File: config.mk
export PLATFORM = asap7
export DESIGN_NAME = find_extremes
export DESIGN_NICKNAME = d
export VERILOG_FILES = /design/src/rtl/find_extremes_pkg.sv /design/src/rtl/extreme_compare.sv /design/src/rtl/find_extremes.sv
export SDC_FILE = /design/constraint.sdc
export NUM_CORES = 1
export LEC_CHECK = 0
export ABC_AREA = 1
export BUFFER_PORTS_ARGS = -buffer_cell BUFx4_ASAP7_75t_R
export CORE_UTILIZATION = 30
export CORNER = TC
export CTS_CLUSTER_DIAMETER = 30
export CTS_CLUSTER_SIZE = 20
export DETAILED_ROUTE_END_ITERATION = 10
export RECOVER_POWER = 50
export SLEW_MARGIN = 20
export SYNTH_ARGS = -nofsm -noshare
export SYNTH_HDL_FRONTEND = slang
export SYNTH_SLANG_ARGS = --single-unit
export TNS_END_PERCENT = 10
File: constraint.sdc
# times in ps, capacitances in fF
create_clock -name clk -period 300 [get_ports clk]
set_input_delay 45 -clock clk [delete_from_list [all_inputs] [get_ports clk]]
set_output_delay 45 -clock clk [all_outputs]
set_load 1 [all_outputs]
File: src/rtl/find_extremes_pkg.sv
// Shared definitions for the find_extremes block: FSM state encoding and
// width-independent constants.
package find_extremes_pkg;

    typedef enum logic [1:0] {
        IDLE      = 2'd0,
        RECEIVING = 2'd1,
        DONE      = 2'd2
    } state_t;

    localparam int MIN_WIDTH = 2;
    localparam int MAX_WIDTH = 32;

    // Samples are accepted in every state except DONE.
    function automatic logic can_accept(input state_t s);
        return (s == IDLE) || (s == RECEIVING);
    endfunction

endpackage

File: src/rtl/extreme_compare.sv
// Magnitude comparison of one sample against the stored maximum and minimum,
// unsigned or two's complement depending on SIGNED_MODE.
module extreme_compare #(
    parameter int WIDTH       = 8,
    parameter int SIGNED_MODE = 0
) (
    input  logic [WIDTH-1:0] sample,
    input  logic [WIDTH-1:0] max_val,
    input  logic [WIDTH-1:0] min_val,
    output logic             gt,
    output logic             lt
);

    generate
        if (SIGNED_MODE != 0) begin : g_signed
            assign gt = $signed(sample) > $signed(max_val);
            assign lt = $signed(sample) < $signed(min_val);
        end else begin : g_unsigned
            assign gt = sample > max_val;
            assign lt = sample < min_val;
        end
    endgenerate

endmodule

File: src/rtl/find_extremes.sv
// Tracks maximum/minimum of a framed sample stream with first-occurrence
// indexes, a saturating sample count and a one-cycle done pulse.
module find_extremes
    import find_extremes_pkg::*;
#(
    parameter int WIDTH       = 8,
    parameter int CNT_W       = 16,
    parameter int SIGNED_MODE = 0
) (
    input  logic             clk,
    input  logic             reset,
    input  logic             start,
    input  logic             valid,
    input  logic [WIDTH-1:0] inputA,
    output logic [WIDTH-1:0] maxValue,
    output logic [WIDTH-1:0] minValue,
    output logic [CNT_W-1:0] maxIndex,
    output logic [CNT_W-1:0] minIndex,
    output logic [CNT_W-1:0] count,
    output logic             empty,
    output logic             overflow,
    output logic             done,
    output state_t           dbg_state
);

    // Framing: start stays high for a whole sequence and its falling edge
    // closes it; valid qualifies inputA only while start is high. There is
    // no backpressure, every qualified sample outside DONE is consumed.

    localparam logic [WIDTH-1:0] VAL_LO = (SIGNED_MODE != 0) ?
        {1'b1, {(WIDTH-1){1'b0}}} : {WIDTH{1'b0}};
    localparam logic [WIDTH-1:0] VAL_HI = (SIGNED_MODE != 0) ?
        {1'b0, {(WIDTH-1){1'b1}}} : {WIDTH{1'b1}};
    localparam logic [CNT_W-1:0] CNT_MAX = {CNT_W{1'b1}};

    state_t state;
    state_t state_next;
    logic   accept;
    logic   new_seq;
    logic   cnt_sat;
    logic   is_gt;
    logic   is_lt;

    assign accept    = start & valid & can_accept(state);
    assign new_seq   = (state == IDLE) & start;
    assign cnt_sat   = (count == CNT_MAX);
    assign dbg_state = state;

    extreme_compare #(
        .WIDTH       (WIDTH),
        .SIGNED_MODE (SIGNED_MODE)
    ) u_cmp (
        .sample  (inputA),
        .max_val (maxValue),
        .min_val (minValue),
        .gt      (is_gt),
        .lt      (is_lt)
    );

    always_ff @(posedge clk) begin
        if (reset) begin
            state <= IDLE;
        end else begin
            state <= state_next;
        end
    end

    always_comb begin
        state_next = state;
        case (state)
            IDLE:      if (start)  state_next = RECEIVING;
            RECEIVING: if (!start) state_next = DONE;
            DONE:      state_next = IDLE;
            default:   state_next = IDLE;
        endcase
    end

    always_ff @(posedge clk) begin
        if (reset) begin
            done     <= 1'b0;
            count    <= '0;
            overflow <= 1'b0;
            empty    <= 1'b1;
            maxIndex <= '0;
            minIndex <= '0;
            maxValue <= VAL_LO;
            minValue <= VAL_HI;
        end else begin
            done <= (state_next == DONE);
            if (new_seq) begin
                overflow <= 1'b0;
                if (valid) begin
                    maxValue <= inputA;
                    minValue <= inputA;
                    maxIndex <= '0;
                    minIndex <= '0;
                    count    <= CNT_W'(1);
                    empty    <= 1'b0;
                end else begin
                    count <= '0;
                    empty <= 1'b1;
                end
            end else if (accept) begin
                // A sequence opened without a sample loads both extremes
                // from its first accepted sample, regardless of prior values.
                if (empty) begin
                    maxValue <= inputA;
                    minValue <= inputA;
                    maxIndex <= count;
                    minIndex <= count;
                end else begin
                    if (is_gt) begin
                        maxValue <= inputA;
                        maxIndex <= count;
                    end
                    if (is_lt) begin
                        minValue <= inputA;
                        minIndex <= count;
                    end
                end
                empty <= 1'b0;
                if (cnt_sat) begin
                    overflow <= 1'b1;
                end else begin
                    count <= count + CNT_W'(1);
                end
            end
        end
    end

endmodule

==> results of run 1 <==
## registers in the layout, summed over array words and instances, names as in the netlist
signal	count
done	1
maxIndex	16
minIndex	16
dbg_state	1
count	16
minValue	8
empty	1
overflow	1
maxValue	8
## cell usage after synthesis, types with 5 or more instances
master	instances
AND2x2	8
XOR2x2	14
BUFx3	10
NAND2x1	70
AND3x1	6
AOI21x1	81
NAND3x1	28
OAI21x1	58
OA21x2	5
BUFx2	25
DFFHQNx1	68
INVx1	88
AO21x1	5
NOR2x1	46
XNOR2x2	6
## per-stage QoR
step	hold slack, ps	TNS, ps	instance area, um^2	total power, mW	util [%]
6_report	7.38	0	77.8	0.573	36.2
3_5_place_dp	54.0	0	76.2	0.405	35.5
5_1_grt	2.92	-3.34	77.8	0.593	36.2
3_3_place_gp	54.1	0	76.2	0.404	35.5
4_1_cts	4.31	0	77.8	0.578	36.2
2_1_floorplan	48.3	0	65.8	0.383	-
## critical path, cell delays in order (launching register included)
cell and delay [ps]:
DFFHQNx1 65, NOR2x1 20, NAND2x1 31, INVx1 28, NAND2x1 35, NOR2x1 23
XOR2x2 38, NOR2x1 11, NAND2x1 18, AOI21x1 11
## cells by family (layout without fill, tap and decap cells)
family	after synthesis	in the layout	synth area share [%]
AO/OA/AOI/OAI	153	153	27.1
XOR/XNOR	20	20	4.88
buffers and inverters	129	208	10.8
flip-flops	68	68	30.2
AND/OR/NAND/NOR	172	172	27.0
## final timing paths
check                        start                       to  slack (ps)  cells past startpoint
max          count[1]$_SDFFE_PP0P_    count[5]$_SDFFE_PP0P_          10                      9
min                          start  dbg_state[0]$_SDFF_PP0_           7                      2
max reg2reg  count[1]$_SDFFE_PP0P_    count[5]$_SDFFE_PP0P_          10                      9
min reg2reg  overflow$_SDFFE_PP0P_    overflow$_SDFFE_PP0P_          53                      1
## power groups by stage
| stage | combinational [mW] | clock, mW | sequential (mW) |
|---|---|---|---|
| floorplan | 0.0930 | 0 | 0.290 |
| global placement | 0.112 | 0 | 0.291 |
| detailed placement | 0.113 | 0 | 0.292 |
| CTS | 0.113 | 0.184 | 0.280 |
| global route | 0.118 | 0.194 | 0.281 |
| finish | 0.112 | 0.180 | 0.280 |
## per-layer routing
metal	vias up	wire [um]	share of wire [%]
M6	0	0	0
M2	2447	561	40
M1	1851	-	-
M5	0	49	3.5
M4	52	103	7.4
M7	-	0	0
M3	180	675	49
## cell type report
| cell class | count | area [um^2] |
|---|---|---|
| Timing Repair Buffer | 101 | 10.4 |
| Multi-Input combinational cell | 345 | 38.8 |
| Clock inverter | 1 | 0.0729 |
| Clock buffer | 15 | 1.49 |
| Sequential cell | 68 | 19.8 |
| Fill cell | 1042 | 137 |
| Inverter | 91 | 4.02 |
| Tap cell | 108 | 3.15 |
==> impl_metrics.csv, run 1 <==
group,metric,value,unit
outcome,outcome,"completed",
routing,first_iter_violations,41,
global_routing,use_m4,1.81,%
sta,finalClockSkew,4.46,ps
synth,synth_top_area_share,30.2,%
power_and_ir_drop,p_leak,72.4,nW
power_and_ir_drop,swShare,29.9,%
clocking,cts_resized,0,
sta,fin_crit,290,ps
power_and_ir_drop,p_per_area,7360,nW/um^2
sta,hold_violations,0,
clocking,h-tree-depth,3,
layout,layout.nets,628,
routing,drt-total-wl,1390,um
clocking,insertion_delay,63,ps
synth,synth-seq-cells,68,
clocking,root_buffer,"BUFx4",
global_routing,overflow,0,
power_and_ir_drop,worst_ir_drop_vdd,2.01,mV
power_and_ir_drop,p_comb_share,19.6,%
synth,synth_top_flop_cell,"DFFHQNx1",
sta,setup_violations,0,
clocking,cts.hold.buffers_added,0,
placed_design,place_hpwl,1090,um
worst_setup_path,cp_max_fo,5,
min_path,worstHoldPathType,"in2reg",
clocking,cts_setup_buffers,0,
power_and_ir_drop,p_clk_share,31.4,%
placed_design,place_congestion,0.526,
worst_setup_path,worst-setup-path-type,"reg2reg",
global_routing,grt_first_pass_wirelength,2210,um
floorplanning,core,215,um^2
synth,syn_inst,542,
sta,relSlewSlack,62.4,%
worst_setup_path,cp.arrival,346,ps
global_routing,grt_pass1_vias,4327,
global_routing,gr-max-usage-layer,"M2",
sta,drv_slew,0,
sta,worstMarginPinSlew,120,ps
synth,ys_async_sr_fraction,0,%
clocking,cts_made_buffers,9,
clocking,cts_buffer_depth,2,
layout,drive_gt1_share,25.8,%
power_and_ir_drop,switchingPower,0.171,mW
floorplanning,dieWidth,16.8,um
layout,instances_no_fill,729,
power_and_ir_drop,seqPwrFrac,49.0,%
synth,avgSynthCellArea,0.121,um^2
synth,synth_warnings,1,
floorplanning,start_util,30.6,%
floorplanning,die_y,16.8,um
routing,viasPerCell,6.21,
routing,wl_per_cell,1.90,um
sta,achievable-frequency,3450,MHz
routing,ant_nets,0,
layout,area_growth,18.3,%
sta,fin_crit_sh,96.6,%
floorplanning,die-area,282,um^2
placed_design,dp_slack,13.0,ps
layout,final_cell_mix,"BUFx4 (89), INVx1 (88), AOI21x1 (81)",
clocking,clock_sinks,68,
layout,layout_commonest_cell,"BUFx4",
routing,drt_pre_antenna_iters,3,
routing,vias,4530,
synth,netlist_area,65.8,um^2
synth,ys_top_cells_by_area,"DFFHQNx1 (30%), AOI21x1 (14%), OAI21x1 (10%), NAND2x1 (9.3%), NAND3x1 (6.8%)",
synth,synth_nets,554,
layout,n_antenna_cell,0,
floorplanning,num_rows,54,
global_routing,grt_util_m2,14.3,%
synth,synth_cell_types,30,
routing,drc,0,
flow_run,max_cap_violations,0,
sta,worst_slack,10.1,ps
global_routing,grtUsageTotal,6.21,%
clocking,path_clk_slew,23,ps
worst_setup_path,start_kind,"register",
worst_setup_path,end_kind,"register",
placed_design,port_buffers,80,
placed_design,dp.cells,713,
synth,synth.yosys.seq_area_share,30.2,%
power_and_ir_drop,p_int,0.401,mW
global_routing,grt_max_degree,34,
worst_setup_path,crit_required,356,ps
floorplanning,ios,81,
sta,rsz0062_at_grt,"true",
clocking,tritoncts,"done",
synth,yosys.area.top_type,"DFFHQNx1",
global_routing,grt_use_m3,12.2,%
Power figures use the tool's default switching activity.
==> run 2: changes to the inputs <==
CORE_UTILIZATION = 35   (was 30)
CTS_CLUSTER_DIAMETER = 40   (was 30)
SYNTH_HIERARCHICAL = 1   (was unset)
SYNTH_MINIMUM_KEEP_SIZE = 0   (was unset)
==> run 2 against run 1 <==
Net effect:
- synthesized area shrank 10%
- final area decreased by 2.9%
- die area shrank 20%
- global-route usage increased by 0.36 points
- highest routed layer unchanged
- synthesized cell count decreased by 6.1%
- count of clock-buffer cells in the layout down 5
- register-to-register slack got worse by 7 ps
==> impl_metrics.csv, run 2 <==
group,metric,value,unit
clocking,root_buffer,"BUFx4",
sta,fin_crit,297,ps
clocking,h-tree-depth,3,
worst_setup_path,worst-setup-path-type,"reg2reg",
floorplanning,die_y,15.0,um
sta,relSlewSlack,69.8,%
clocking,insertion_delay,64,ps
layout,reg_top3,"count x16, maxIndex x16, minIndex x16",
floorplanning,core,164,um^2
layout,finish.utilization,46.1,%
clocking,cts_setup_buffers,0,
routing,first_iter_violations,44,
routing,vias,4135,
global_routing,overflow,0,
synth,syn_inst,509,
power_and_ir_drop,p_leak,69.3,nW
routing,drc,0,
worst_setup_path,critical-path-top-delay-family,"simple AND/OR/NAND/NOR gates",
min_path,worstHoldPathCells,2,
synth,netlist_area,59.0,um^2
synth,ys_async_sr_fraction,0,%
global_routing,grt_pass1_vias,4093,
sta,hold_violations,0,
worst_setup_path,rr_worst_depth,13,
synth,avgSynthCellArea,0.116,um^2
routing,drt-total-wl,1160,um
layout,instances_no_fill,727,
worst_setup_path,end_kind,"register",
synth,synth.yosys.seq_area_share,33.6,%
layout,drive_gt1_share,36.2,%
layout,n_antenna_cell,0,
floorplanning,start_util,36.0,%
worst_setup_path,crit_top_cell,"NOR2x2",
layout,final_cell_mix,"BUFx4 (89), NOR2x1 (84), INVx1 (81)",
routing,drt_pre_antenna_iters,2,
synth,synth_nets,521,
synth,synthTopCellsByCount,"INVx1 (88), NOR2x1 (84), DFFHQNx1 (68)",
worst_setup_path,crit_required,361,ps
power_and_ir_drop,power,0.681,mW
power_and_ir_drop,p_per_area,9020,nW/um^2
floorplanning,ios,81,
placed_design,dp.cells,710,
sta,worstMarginPinSlew,96.5,ps
sta,finalClockSkew,4.05,ps
layout,layout.nets,640,
sta,hold_slack,6.06,ps
worst_setup_path,crit_slowest_cell,"DFFHQNx1",
layout,final_area,75.5,um^2
synth,synth_most_common_cell,"INVx1",
sta,worst_slack,2.58,ps
worst_setup_path,critPathBufInv,4,
placed_design,dp_slack,-7.32,ps
routing,ant_nets,0,
routing,viasPerCell,5.69,
floorplanning,dieWidth,15.0,um
layout,nFillCells,855,
placed_design,place_hpwl,939,um
floorplanning,num_rows,47,
placed_design,place_congestion,0.536,
sta,fin_crit_sh,99.1,%
floorplanning,die-area,225,um^2
clocking,path_clk_slew,25,ps
worst_setup_path,start_kind,"register",
layout,layout_commonest_cell,"BUFx4",
global_routing,grtUsageTotal,6.57,%
worst_setup_path,cpPeakStageDelay,60,ps
synth,synth_cell_types,30,
clocking,cts_made_buffers,9,
synth,synth-seq-cells,68,
sta,fin_setup_tns,0,ps
worst_setup_path,cp_max_fo,14,
clocking,tritoncts,"done",
worst_setup_path,cp.arrival,359,ps
synth,yosys.area.top_type,"DFFHQNx1",
synth,synth_warnings,33,
sta,achievable-frequency,3360,MHz
flow_run,max_cap_violations,0,
global_routing,grt_first_pass_wirelength,1910,um
routing,wl_per_cell,1.59,um
synth,ys_top_cells_by_area,"DFFHQNx1 (34%), NOR2x1 (12%), OAI21x1 (9.7%), NAND2x1 (8.3%), AOI21x1 (6.9%)",
layout,area_growth,27.9,%
sta,setup_violations,0,
synth,synth_top_area_share,33.6,%
sta,drv_slew,0,
clocking,clock_sinks,68,
placed_design,port_buffers,80,
outcome,outcome,"completed",
min_path,worstHoldPathType,"in2reg",
worst_setup_path,path_cells,"INVx2 -> XOR2x1 -> NOR2x1 -> INVx2 -> NOR2x2 -> INVx3 -> NOR2x2 -> NOR2x2 -> OR3x1 -> NAND2x2 -> BUFx10 -> AND2x2 -> NOR2x1",
sta,rsz0062_at_grt,"true",
placed_design,place_area,72.8,um^2
global_routing,grt_max_degree,30,
synth,synth_top_flop_cell,"DFFHQNx1",
clocking,cts_buffer_depth,2,
worst_setup_path,crit_cells,13,
power_and_ir_drop,worst_ir_drop_vdd,2.74,mV
-- run 2: cell count changes in the layout (fill, tap and decap cells not counted), moves of 13 or more --
cell	change
AND2x2	+37
NAND2x1	-15
NOR2x1	+38
NAND3x1	-26
BUFx3	+29
XOR2x2	-13
AOI21x1	-46
-- run 2: layout make-up --
| type | instances | area (um^2) | area share, % |
|---|---|---|---|
| multi-input combinational | 322 | 32.9 | 43.5 |
| sequential | 68 | 19.8 | 26.3 |
| timing repair buffer | 133 | 13.4 | 17.7 |
| inverter | 94 | 4.32 | 5.72 |
| tap | 94 | 2.74 | 3.63 |
| clock buffer | 10 | 1.36 | 1.80 |
| clock inverter | 6 | 1.04 | 1.37 |
-- run 2: what timing repair did --
item,CTS,global route
setup endpoints to repair,18,30
gates resized for setup,2,8
hold buffers,0,0
gates cloned,0,1
-- run 2: worst paths after layout --
kind / endpoint / slack (ps) / startpoint
min reg2reg: dbg_state[1]$_SDFF_PP0_ / 65 / dbg_state[0]$_SDFF_PP0_
max: maxIndex[4]$_SDFFE_PP0P_ / 3 / maxValue[5]$_SDFFE_PP0P_
max reg2reg: maxIndex[4]$_SDFFE_PP0P_ / 3 / maxValue[5]$_SDFFE_PP0P_
min: dbg_state[0]$_SDFF_PP0_ / 6 / start
-- run 2: worst register-to-register path: stages (launching register included) --
cell,delay [ps]
DFFHQNx1,60
INVx2,16
XOR2x1,28
NOR2x1,13
INVx2,10
NOR2x2,14
INVx3,9
NOR2x2,11
NOR2x2,10
OR3x1,35
NAND2x2,21
BUFx10,30
AND2x2,26
NOR2x1,11
-- run 2: kinds of logic after synthesis --
logic type	Yosys count	share of synthesized area (%)
fa+ha+maj	4	0.889
xor+xnor	11	3.14
compound gates	98	18.9
buf+inv	119	10.8
simple gates	209	32.7
flops	68	33.6
-- run 2: routing by layer --
| layer | wire length [um] | global-route usage (%) |
|---|---|---|
| M7 | 0 | 0 |
| M6 | 0 | 0 |
| M5 | 40 | 2.42 |
| M4 | 79 | 2.20 |
| M3 | 514 | 11.9 |
| M2 | 525 | 15.7 |
-- run 2: power by group --
part | switching, mW | internal (mW)
Sequential | 0.00814 | 0.285
Combinational | 0.0881 | 0.0837
Clock | 0.116 | 0.0999
Total | 0.212 | 0.469
